$ cat config.mk
export PLATFORM = ihp-sg13g2
export DESIGN_NAME = as_chk_watchdog
export DESIGN_NICKNAME = d
export VERILOG_FILES = /design/src/rtl/as_chk_watchdog.sv
export SDC_FILE = /design/constraint.sdc
export NUM_CORES = 1
export LEC_CHECK = 0
export CAP_MARGIN = 20
export CORE_MARGIN = 20
export CORE_UTILIZATION = 58
export CTS_CLUSTER_DIAMETER = 120
export DETAILED_ROUTE_END_ITERATION = 16
export DONT_BUFFER_PORTS = 1
export PLACE_DENSITY = 0.79
export SYNTH_ARGS = -nofsm -noshare
export SYNTH_HDL_FRONTEND = slang
export SYNTH_SLANG_ARGS = --single-unit
$ cat constraint.sdc
create_clock -name clk_i -period 2.95 [get_ports clk_i]
set_input_delay 0.59 -clock clk_i [delete_from_list [all_inputs] [get_ports clk_i]]
set_output_delay 0.59 -clock clk_i [all_outputs]
set_load 0.01 [all_outputs]
$ cat src/rtl/as_chk_watchdog.sv
`default_nettype none
// ---------------------------------------------------------------------------
// as_chk_watchdog : saturating idle-cycle counter with programmable limit
// Rev 1.0
// ---------------------------------------------------------------------------
module as_chk_watchdog #(
  parameter int TIMEOUT_W = 20
) (
  input  logic                 clk_i,
  input  logic                 rst_i,
  input  logic                 clr,
  input  logic                 en,
  input  logic [TIMEOUT_W-1:0] limit,
  output logic                 expired
);

  logic [TIMEOUT_W-1:0] count;

  always_ff @(posedge clk_i or negedge rst_i) begin
    if (!rst_i) begin
      count <= '0;
    end else if (clr) begin
      count <= '0;
    end else if (en && (count != '1)) begin
      count <= count + 1'b1;
    end
  end

  // Flags the idle cycle that would bring the count to the limit, so the
  // owning FSM leaves RUN on exactly the limit-th idle edge.
  assign expired = (limit != '0) && (count >= (limit - 1'b1));

endmodule
`default_nettype wire

==> summary.md, run 1 <==
| Metric | Value |
|---|---|
| Fillers | 324 |
| Die Wd | 118 µm |
| Largest register FFs | 20 |
| CP Cell Sequence | nor4_2 > buf_2 > buf_2 > nand2_1 > xnor2_1 > a22oi_1 > a21oi_1 > o21ai_1 > nand2_2 > o21ai_1 > nand3_1 > a221oi_1 > and3_2 |
| #FFs+latches synth | 20 |
| TritonCTS Buffers | 5 |
| Worst setup SP type | input port |
| Port Buffers | 0 |
| Vias in the first global route | between 1,500 and 2,000 |
| Register area | between 900 and 1000 µm² |
| Routed length on Metal4 | 174 µm |
| WP buf/inv | 2 |
| Cell Area, Synth | ~3600 µm² |
| Core Box Area | between 5000 and 6000 µm² |
| Synth cell types | 31 |
| RSZ-0062 raised after global routing | true |
| Reg2reg setup slack | 1250 ps |
| Crit path from | limit[1] |
| Arr. time, crit path | approximately 2400 ps |
| Clk slew on worst S/H paths | 40 ps |
| Final Core Density | a little under two thirds |
| Total design power | between 0.5 and 0.6 mW |
| FP Rows | 20 |
| Metal2 Routed Length | between 3000 and 4000 µm |
| Vias per cell | roughly 6.8 |
| Required time of the critical path | 2360 ps |
| 1st-iter DRT viols | ~110 |
| Gpl congestion | ~0.48 |
| GRT Total Usage | under 10% |
| Slowest CP cell | and3_2 |
| Cell family with most CP delay | simple AND/OR/NAND/NOR gates |
| CTS H-Tree Depth | 2 |
| WL/cell | 22.4 µm |
| Crit share post-route | between 90% and 100% |
| Max-fanout violation count | 0 |
| Grt ovf | 0 |
| Worst path max stage delay | 190 ps |
| # IOs | 25 |
| Yosys Warn Count | 1 |
| Multi-input gate area | around 2400 µm² |
| Share of cells above drive strength 1 | around 6.6% |
| Die area | ~14,000 µm² |
| Skew final | 1.96 ps |
| CTS tree | done |
| Cells after synthesis | approximately 290 |
| DRC | 0 |
| Final #Nets | 327 |
| Final hold viol count | 0 |
| Status | completed |
| Skew-Pair Late Insertion Delay | about 190 ps |
| Vias | around 2,000 |
| Pre-antenna DRT Iters | 4 |
| Hold Crit Start | count[13]$_DFFE_PN0P_ |
| Mapped Nets | approximately 310 |
| Sequential area share after synthesis | between 20 and 30% |
| Post-Syn Area per Cell | around 12 µm² |
| Largest net degree at the start of global routing | 21 |
| Ant. Diodes | 0 |
| Leakage power | between 100 and 150 nW |
| Metal3 Wirelength | ~3000 µm |
| Fmax | approximately 0.34 GHz |
| TAP cells | 0 |
| Synth top area cells | dfrbpq_1 (28%), xnor2_1 (7.3%), nor2_1 (7.1%) |
| Routed Antenna Nets | 0 |
| CTS Buffer Depth | 2 |
| Hold Buf Count CTS | 0 |
| Critical path class | in2out |
| CP Max Fanout | 7 |
| Reg with most FFs | count |
| TNS Setup | 0 ps |
| Final wirelength | approximately 6700 µm |
| Tmin final | around 3000 ps |
| Slew @ Worst Pin | 246 ps |
| FF-to-FF Start | count[2]$_DFFE_PN0P_ |
| Crit end category | output pin |
| Starting Density | about three fifths |
| Die height | 118 µm |
| Slew headroom | 90.2% |
| Dpl hpwl | between 5000 and 6000 µm |
| CTS Sinks | 20 |
| Area Overhead vs Synth | 5.05% |
| Max capacitance violation total | 0 |
| Setup Viol. Count Final | 0 |
| Hold slack final | 347 ps |
| Largest area contributor in the netlist | dfrbpq_1 |
| Pwr dens | 143 nW/µm² |
| Global-route wire length before repair | approximately 11,000 µm |
| Number of antenna violations at the first check in global routing | 0 |
| Slew Viols, Final | 0 |
| Root buffer cell | buf_4 |
| Biggest regs | count x20 |
| Synth Flop Type | dfrbpq_1 |
| Hold crit path type | reg2reg |
| Max IR drop VDD | roughly 2700 µV |
| Top cell type's share of synthesized area | 27.5% |
==> metrics by stage <==
stage | std cells | worst slack (ps) | cell area [µm²]
2_1_floorplan | 288 | 96.0 | 3560
3_3_place_gp | 290 | -7.03 | 3570
3_5_place_dp | 290 | -57.0 | 3570
4_1_cts | 298 | 22.6 | 3670
5_1_grt | 301 | -151 | 3740
6_report | 301 | 14.5 | 3740
==> layer usage <==
layer / up-vias / track usage, % / share of wire [%]
Metal5: - / 0 / 0
Metal4: 0 / 0 / 2.6
Metal3: 48 / 10.7 / 44
Metal2: 939 / 16.6 / 53
Metal1: 1053 / - / -
==> cells in the mapped netlist, types with 10 or more instances <==
| master | count |
|---|---|
| a21oi_1 | 20 |
| nor2_1 | 35 |
| and2_1 | 10 |
| inv_1 | 28 |
| nand4_1 | 10 |
| a221oi_1 | 10 |
| nor3_1 | 16 |
| dfrbpq_1 | 20 |
| o21ai_1 | 23 |
| nand2_1 | 25 |
| xnor2_1 | 18 |
| nand3_1 | 12 |
==> cells in the final DEF, fill, tap and decap left out, drive strengths merged, types with 4 or more instances in the layout <==
cell | Yosys | routed
a21o | 7 | 7
a21oi | 21 | 21
a221oi | 10 | 10
a22oi | 5 | 5
and2 | 10 | 10
buf | 6 | 19
dfrbpq | 20 | 20
inv | 28 | 28
mux2 | 4 | 4
nand2 | 26 | 26
nand2b | 7 | 7
nand3 | 12 | 12
nand4 | 10 | 10
nor2 | 35 | 35
nor2b | 7 | 7
nor3 | 16 | 16
nor4 | 5 | 5
o21ai | 23 | 23
xnor2 | 18 | 18
xor2 | 5 | 5
==> cells by family (layout without fill, tap and decap cells) <==
kind of cell	after synthesis	after routing	synth area share, %
AND/OR/NAND/NOR	141	141	35.6
AO/OA/AOI/OAI	66	66	19.5
buffers and inverters	34	47	6.01
XOR/XNOR	23	23	9.38
flip-flops	20	20	27.5
multiplexers	4	4	2.04
==> layout make-up <==
| class | count | share of cell area (%) |
|---|---|---|
| repair buffers | 14 | 3.69 |
| flip-flops and latches | 20 | 26.2 |
| inverters | 28 | 4.08 |
| multi-input cells | 234 | 64.1 |
| clock buffers | 5 | 1.94 |
==> worst paths after layout <==
kind,endpoint,cells after the start
setup / recovery,expired,13
max in group asynchronous,count[15]$_DFFE_PN0P_,0
hold / removal,count[13]$_DFFE_PN0P_,2
setup reg to reg,count[12]$_DFFE_PN0P_,11
min in group asynchronous,count[17]$_DFFE_PN0P_,0
hold reg to reg,count[13]$_DFFE_PN0P_,2
==> power breakdown <==
part / internal, mW / switching (mW) / total (mW)
registers: 0.369 / 0.00260 / 0.372
logic: 0.0197 / 0.0223 / 0.0420
clock network: 0.0623 / 0.0597 / 0.122
total: 0.451 / 0.0845 / 0.536
==> tightest hold or removal path, cell delays in order (launching register included) <==
cell and delay [ps]:
dfrbpq_1 210, nor2_1 70, nor3_1 40
==> what timing repair did <==
item / in CTS / in global routing
endpoints found under the setup margin: 1 / 1
resized for setup: 1 / 6
pin swaps: 1 / 12
setup buffers: 3 / 3
(Power assumes the default switching activity.)
==> run 2: changes to the inputs <==
--- a/config.mk
+++ b/config.mk
@@ -7,11 +7,12 @@
 export LEC_CHECK = 0
 export CAP_MARGIN = 20
 export CORE_MARGIN = 20
-export CORE_UTILIZATION = 58
+export CORE_UTILIZATION = 30
 export CTS_CLUSTER_DIAMETER = 120
 export DETAILED_ROUTE_END_ITERATION = 16
 export DONT_BUFFER_PORTS = 1
-export PLACE_DENSITY = 0.79
+export PLACE_DENSITY = 0.46
+export SKIP_CTS_REPAIR_TIMING = 1
 export SYNTH_ARGS = -nofsm -noshare
 export SYNTH_HDL_FRONTEND = slang
 export SYNTH_SLANG_ARGS = --single-unit
==> run 2 against run 1 <==
The flow now finishes with violations (negative setup slack). Final cell count rose by 6.3%. Clock power about the same. Die area increased by 58%. Core utilization shrank 30 points. Fmax down 3.5%. Clock skew up 1.1 ps. Sequential share of layout area decreased by 0.82 points. Count of clock-buffer cells in the layout is the same. Cell area up 3.3%. Non-clock buffer count rose by 19.
==> summary.md, run 2 (synthesized netlist as in run 1, its figures left out) <==
| Metric | Value |
|---|---|
| Status | finished, violations left |
| Failing checks | negative setup slack |
| Leakage power | 477 nW |
| CTS H-Tree Depth | 2 |
| Root buffer cell | buf_4 |
| Grt ovf | 0 |
| Flop pwr share | slightly below 70% |
| GRT Total Usage | between 4 and 5% |
| Arr. time, crit path | 2450 ps |
| Vias in the first global route | roughly 2,100 |
| Biggest regs | count x20 |
| CTS Sinks | 20 |
| Core Box Area | 11,500 µm² |
| Ant. Diodes | 0 |
| Die height | approximately 150 µm |
| Pre-antenna DRT Iters | 4 |
| Number of antenna violations at the first check in global routing | 0 |
| Metal2 Routed Length | slightly below 4000 µm |
| Hold crit path type | reg2reg |
| Slew Viols, Final | 0 |
| Net Sw Frac | ~16% |
| Final Core Density | around 34% |
| Slowest CP cell | or4_1 |
| TNS Setup | -92.3 ps |
| Skew-Pair Late Insertion Delay | ~190 ps |
| Share of cells above drive strength 1 | 5.94% |
| RSZ-0062 raised after global routing | true |
| Die area | about 22,000 µm² |
| Gpl congestion | around 0.46 |
| Crit end category | output pin |
| Setup Viol. Count Final | 1 |
| Required time of the critical path | roughly 2400 ps |
| Worst path max stage delay | between 200 and 250 ps |
| Combinational share of power | under 10% |
| Final hold viol count | 0 |
| Final #Nets | 346 |
| Dpl hpwl | about 5700 µm |
| Vias | between 2,000 and 2,500 |
| Clk slew on worst S/H paths | 40 ps |
| Die Wd | approximately 150 µm |
| Commonest non-fill, non-tap cell in the layout | nor2_1 |
| 1st-iter DRT viols | 81 |
| Pwr dens | about 140 nW/µm² |
| Critical path class | in2out |
| Routed Antenna Nets | 0 |
| Area Overhead vs Synth | 8.46% |
| Max capacitance violation total | 0 |
| Worst setup SP type | input port |
| Slew @ Worst Pin | between 200 and 250 ps |
| Starting Density | a little under a third |
| Largest net degree at the start of global routing | 21 |
| Port Buffers | 0 |
| FP Rows | 28 |
| Metal3 Wirelength | ~3200 µm |
| Non-Filler Instances | between 300 and 400 |
| Tmin final | 3040 ps |
| Slew headroom | 90.5% |
| Fmax | between 0.3 and 0.4 GHz |
| Crit share post-route | 103% |
| # IOs | 25 |
| Global-route wire length before repair | roughly 12,000 µm |
| Most frequent cells in the layout | nor2_1 (35), inv_1 (28), buf_1 (28), nand2_1 (25), o21ai_1 (23) |
| Max-fanout violation count | 0 |
| Internal power | roughly 0.45 mW |
| DRC | 0 |
| Placed cells | a little over 300 |
| WL/cell | approximately 23 µm |
| TAP cells | 0 |
| Routed length on Metal4 | 79 µm |
| Share of power burned in the clock network | between 20% and 30% |
| CP Cell Sequence | or4_1 > or4_1 > mux2_1 > a21o_1 > nor4_2 > buf_1 > o21ai_1 > nand2_2 > buf_2 > a221oi_1 > a221oi_1 > o21ai_1 > and3_2 |
| Reg with most FFs | count |
| Max IR drop VDD | 1140 µV |
| CTS Buffer Depth | 2 |
| Final wirelength | 7210 µm |
| Vias per cell | around 6.3 |
| Total design power | approximately 0.54 mW |
| CTS tree | done |
| CP Max Fanout | 6 |
| Sw Pwr | 0.0837 mW |
| Skew final | approximately 3.0 ps |
| TritonCTS Buffers | 5 |
| Largest register FFs | 20 |
| Slack of the critical path | -92.3 ps |
==> run 2: changes by cell type in the layout (fill, tap and decap cells not counted), sizes merged <==
cell | previous run | this run
buf | 19 | 38
==> run 2: layout make-up <==
type,count,area [µm²]
Inverter,28,152
Timing Repair Buffer,33,259
Multi-Input combinational cell,234,2400
Clock buffer,5,72.6
Fill cell,807,7620
Sequential cell,20,980
==> run 2: critical path, delay by kind of cell <==
kind                   cells  cell delay, ps
AOI/OAI and AO/OA          5             700
muxes                      1             150
and+or+nand+nor            5             820
buffers and inverters      2             180
==> run 2: final timing paths <==
check	start	end	slack, ps	cells past startpoint
min in group asynchronous	rst_i	count[0]$_DFFE_PN0P_	500	0
min	count[7]$_DFFE_PN0P_	count[7]$_DFFE_PN0P_	330	2
min reg2reg	count[7]$_DFFE_PN0P_	count[7]$_DFFE_PN0P_	330	2
max	limit[1]	expired	-90	13
max in group asynchronous	rst_i	count[11]$_DFFE_PN0P_	2420	0
max reg2reg	count[2]$_DFFE_PN0P_	count[17]$_DFFE_PN0P_	1260	9
==> run 2: stage by stage <==
step | instance area [µm²] | hold WS, ps | setup slack [ps]
floorplan | 3560 | 307 | 96.0
global placement | 3680 | 331 | -70.7
detailed placement | 3680 | 326 | -140
CTS | 3750 | 341 | -134
global route | 3860 | 374 | -257
finish | 3860 | 334 | -92.3
==> run 2: power by group through the flow <==
stage                     clock (mW)  combinational (mW)  sequential [mW]
after floorplan                    0              0.0379            0.376
after global placement             0              0.0414            0.376
after detailed placement           0              0.0412            0.376
after CTS                      0.128              0.0417            0.372
after global routing           0.139              0.0492            0.372
final                          0.122              0.0431            0.372
==> run 2: per-layer routing <==
layer	vias up	GRT usage, %	part of all wire, %
Metal2	912	11.1	54
Metal4	0	0	1.1
Metal3	26	7.95	45
Metal1	1092	-	-
Metal5	-	0	0
==> run 3: changes to the inputs <==
==> constraint.sdc (replaced) <==
create_clock -name clk_i -period 2.44 [get_ports clk_i]
set_input_delay 0.488 -clock clk_i [delete_from_list [all_inputs] [get_ports clk_i]]
set_output_delay 0.488 -clock clk_i [all_outputs]
set_load 0.01 [all_outputs]
==> run 3 against run 2 <==
The run still ends with negative setup slack unresolved. Global-route usage is essentially flat. First-iteration DRC count is 20% lower. Die area stayed put. Final cell count rose by 3.4%. Combinational power up 26%. Total power rose by 22%. Count of clock-buffer cells in the layout unchanged. Critical path type unchanged. Highest routed layer unchanged.
==> summary.md, run 3 (synthesized netlist as in run 1, its figures left out) <==
| Metric | Value |
|---|---|
| Crit end category | output pin |
| Root buffer cell | buf_4 |
| Final wirelength | between 7000 and 8000 µm |
| Leakage power | about 470 nW |
| Final hold viol count | 0 |
| Vias per cell | 6.17 |
| Sw Pwr | 0.103 mW |
| Skew-Pair Late Insertion Delay | approximately 180 ps |
| Port Buffers | 0 |
| Number of antenna violations at the first check in global routing | 0 |
| GRT Total Usage | under 10% |
| Critical path class | in2out |
| Required time of the critical path | roughly 2000 ps |
| DRC | 0 |
| Biggest regs | count x20 |
| Metal3 Wirelength | roughly 3200 µm |
| Crit path from | limit[1] |
| Starting Density | between 30 and 40% |
| Slack of the critical path | -223 ps |
| WL/cell | between 20 and 25 µm |
| Area Overhead vs Synth | 10.4% |
| Commonest non-fill, non-tap cell in the layout | buf_1 |
| CTS tree | done |
| Combinational share of power | 8.3% |
| Pwr dens | between 150 and 200 nW/µm² |
| Hold slack final | 346 ps |
| Post-DP Area | roughly 3800 µm² |
| Max IR drop VDD | around 1800 µV |
| Global-route wire length before repair | roughly 12,000 µm |
| Largest net degree at the start of global routing | 21 |
| Slew headroom | 90.4% |
| Die Wd | about 150 µm |
| Core Box Area | 11,500 µm² |
| Vias | between 2,000 and 2,500 |
| Most frequent cells in the layout | buf_1 (37), nor2_1 (35), inv_1 (28), nand2_1 (25), o21ai_1 (23) |
| Arr. time, crit path | between 2000 and 2500 ps |
| Share of cells above drive strength 1 | about 5.4% |
| Skew final | 1.61 ps |
| Gpl congestion | 0.465 |
| Final instance area | between 3000 and 4000 µm² |
| Hold crit path type | reg2reg |
| FP Rows | 28 |
| Internal power | 0.549 mW |
| Crit share post-route | 109% |
| Grt ovf | 0 |
| Routed Antenna Nets | 0 |
| Failing checks | negative setup slack |
| CTS H-Tree Depth | 2 |
| Clk slew on worst S/H paths | 40 ps |
| Slew Viols, Final | 0 |
| Max-fanout violation count | 0 |
| Vias in the first global route | between 2,000 and 2,500 |
| Largest register FFs | 20 |
| CTS Sinks | 20 |
| Tmin final | between 2000 and 3000 ps |
| Worst setup SP type | input port |
| TNS Setup | -223 ps |
| Share of power burned in the clock network | 22.7% |
| RSZ-0062 raised after global routing | true |
| CTS Buffer Depth | 2 |
| TAP cells | 0 |
| Dpl hpwl | 5800 µm |
| Hold Crit Start | count[7]$_DFFE_PN0P_ |
| Pre-antenna DRT Iters | 4 |
| Metal2 Routed Length | roughly 4000 µm |
| CP Max Fanout | 6 |
| Status | finished, violations left |
| Die height | 149 µm |
| Die area | 22,200 µm² |
| Max capacitance violation total | 0 |
| TritonCTS Buffers | 5 |
| Ant. Diodes | 0 |
| Net Sw Frac | approximately 16% |
| Reg with most FFs | count |
| Reg2reg setup slack | a little under 800 ps |
| FF-to-FF Start | count[2]$_DFFE_PN0P_ |
| Slew @ Worst Pin | ~240 ps |
| Fmax | around 0.38 GHz |
| # IOs | 25 |
| 1st-iter DRT viols | between 60 and 70 |
| Setup Viol. Count Final | 1 |
| Flop pwr share | between 60% and 70% |
| Routed length on Metal4 | about 64 µm |
| Final #Nets | about 360 |
-- run 3: worst paths after layout --
kind / cells after the start / endpoint
worst max-delay path: 15 / expired
worst min-delay path: 2 / count[7]$_DFFE_PN0P_
worst max register to register: 11 / count[12]$_DFFE_PN0P_
worst min register to register: 2 / count[7]$_DFFE_PN0P_
max in group asynchronous: 0 / count[10]$_DFFE_PN0P_
min in group asynchronous: 0 / count[17]$_DFFE_PN0P_
-- run 3: per-stage QoR --
| step | power (mW) | cells | utilization, % | setup WS, ps |
|---|---|---|---|---|
| 2_1_floorplan | 0.500 | 288 | - | -150 |
| 3_3_place_gp | 0.509 | 320 | 33.1 | -249 |
| 3_5_place_dp | 0.509 | 320 | 33.1 | -286 |
| 4_1_cts | 0.656 | 325 | 33.7 | -299 |
| 5_1_grt | 0.677 | 331 | 34.2 | -446 |
| 6_report | 0.652 | 331 | 34.2 | -223 |
-- run 3: area by class of cell --
class / count / area, µm²
Multi-Input combinational cell: 234 / 2380
Sequential cell: 20 / 980
Inverter: 28 / 152
Fill cell: 815 / 7550
Clock buffer: 5 / 72.6
Timing Repair Buffer: 44 / 348
-- run 3: power by group through the flow --
stage / sequential (mW) / clock [mW] / combinational (mW)
2_1_floorplan: 0.454 / 0 / 0.0458
3_3_place_gp: 0.455 / 0 / 0.0536
3_5_place_dp: 0.455 / 0 / 0.0535
4_1_cts: 0.449 / 0.152 / 0.0539
5_1_grt: 0.450 / 0.166 / 0.0620
6_report: 0.450 / 0.148 / 0.0542
-- run 3: per-layer routing --
metal	GRT usage, %	vias up	part of all wire, %
Metal3	7.81	16	44
Metal2	11.2	916	55
Metal5	0	-	0
Metal1	-	1109	-
Metal4	0	0	0.89
-- run 3: worst max-delay path: stages --
cell	delay, ps
nor4_2	120
buf_2	120
buf_1	100
nand2_1	90
buf_1	90
xnor2_1	90
a22oi_1	90
a21oi_1	80
o21ai_1	150
nand2_2	120
buf_1	90
a221oi_1	190
nand2_1	90
o21ai_1	90
and3_1	160
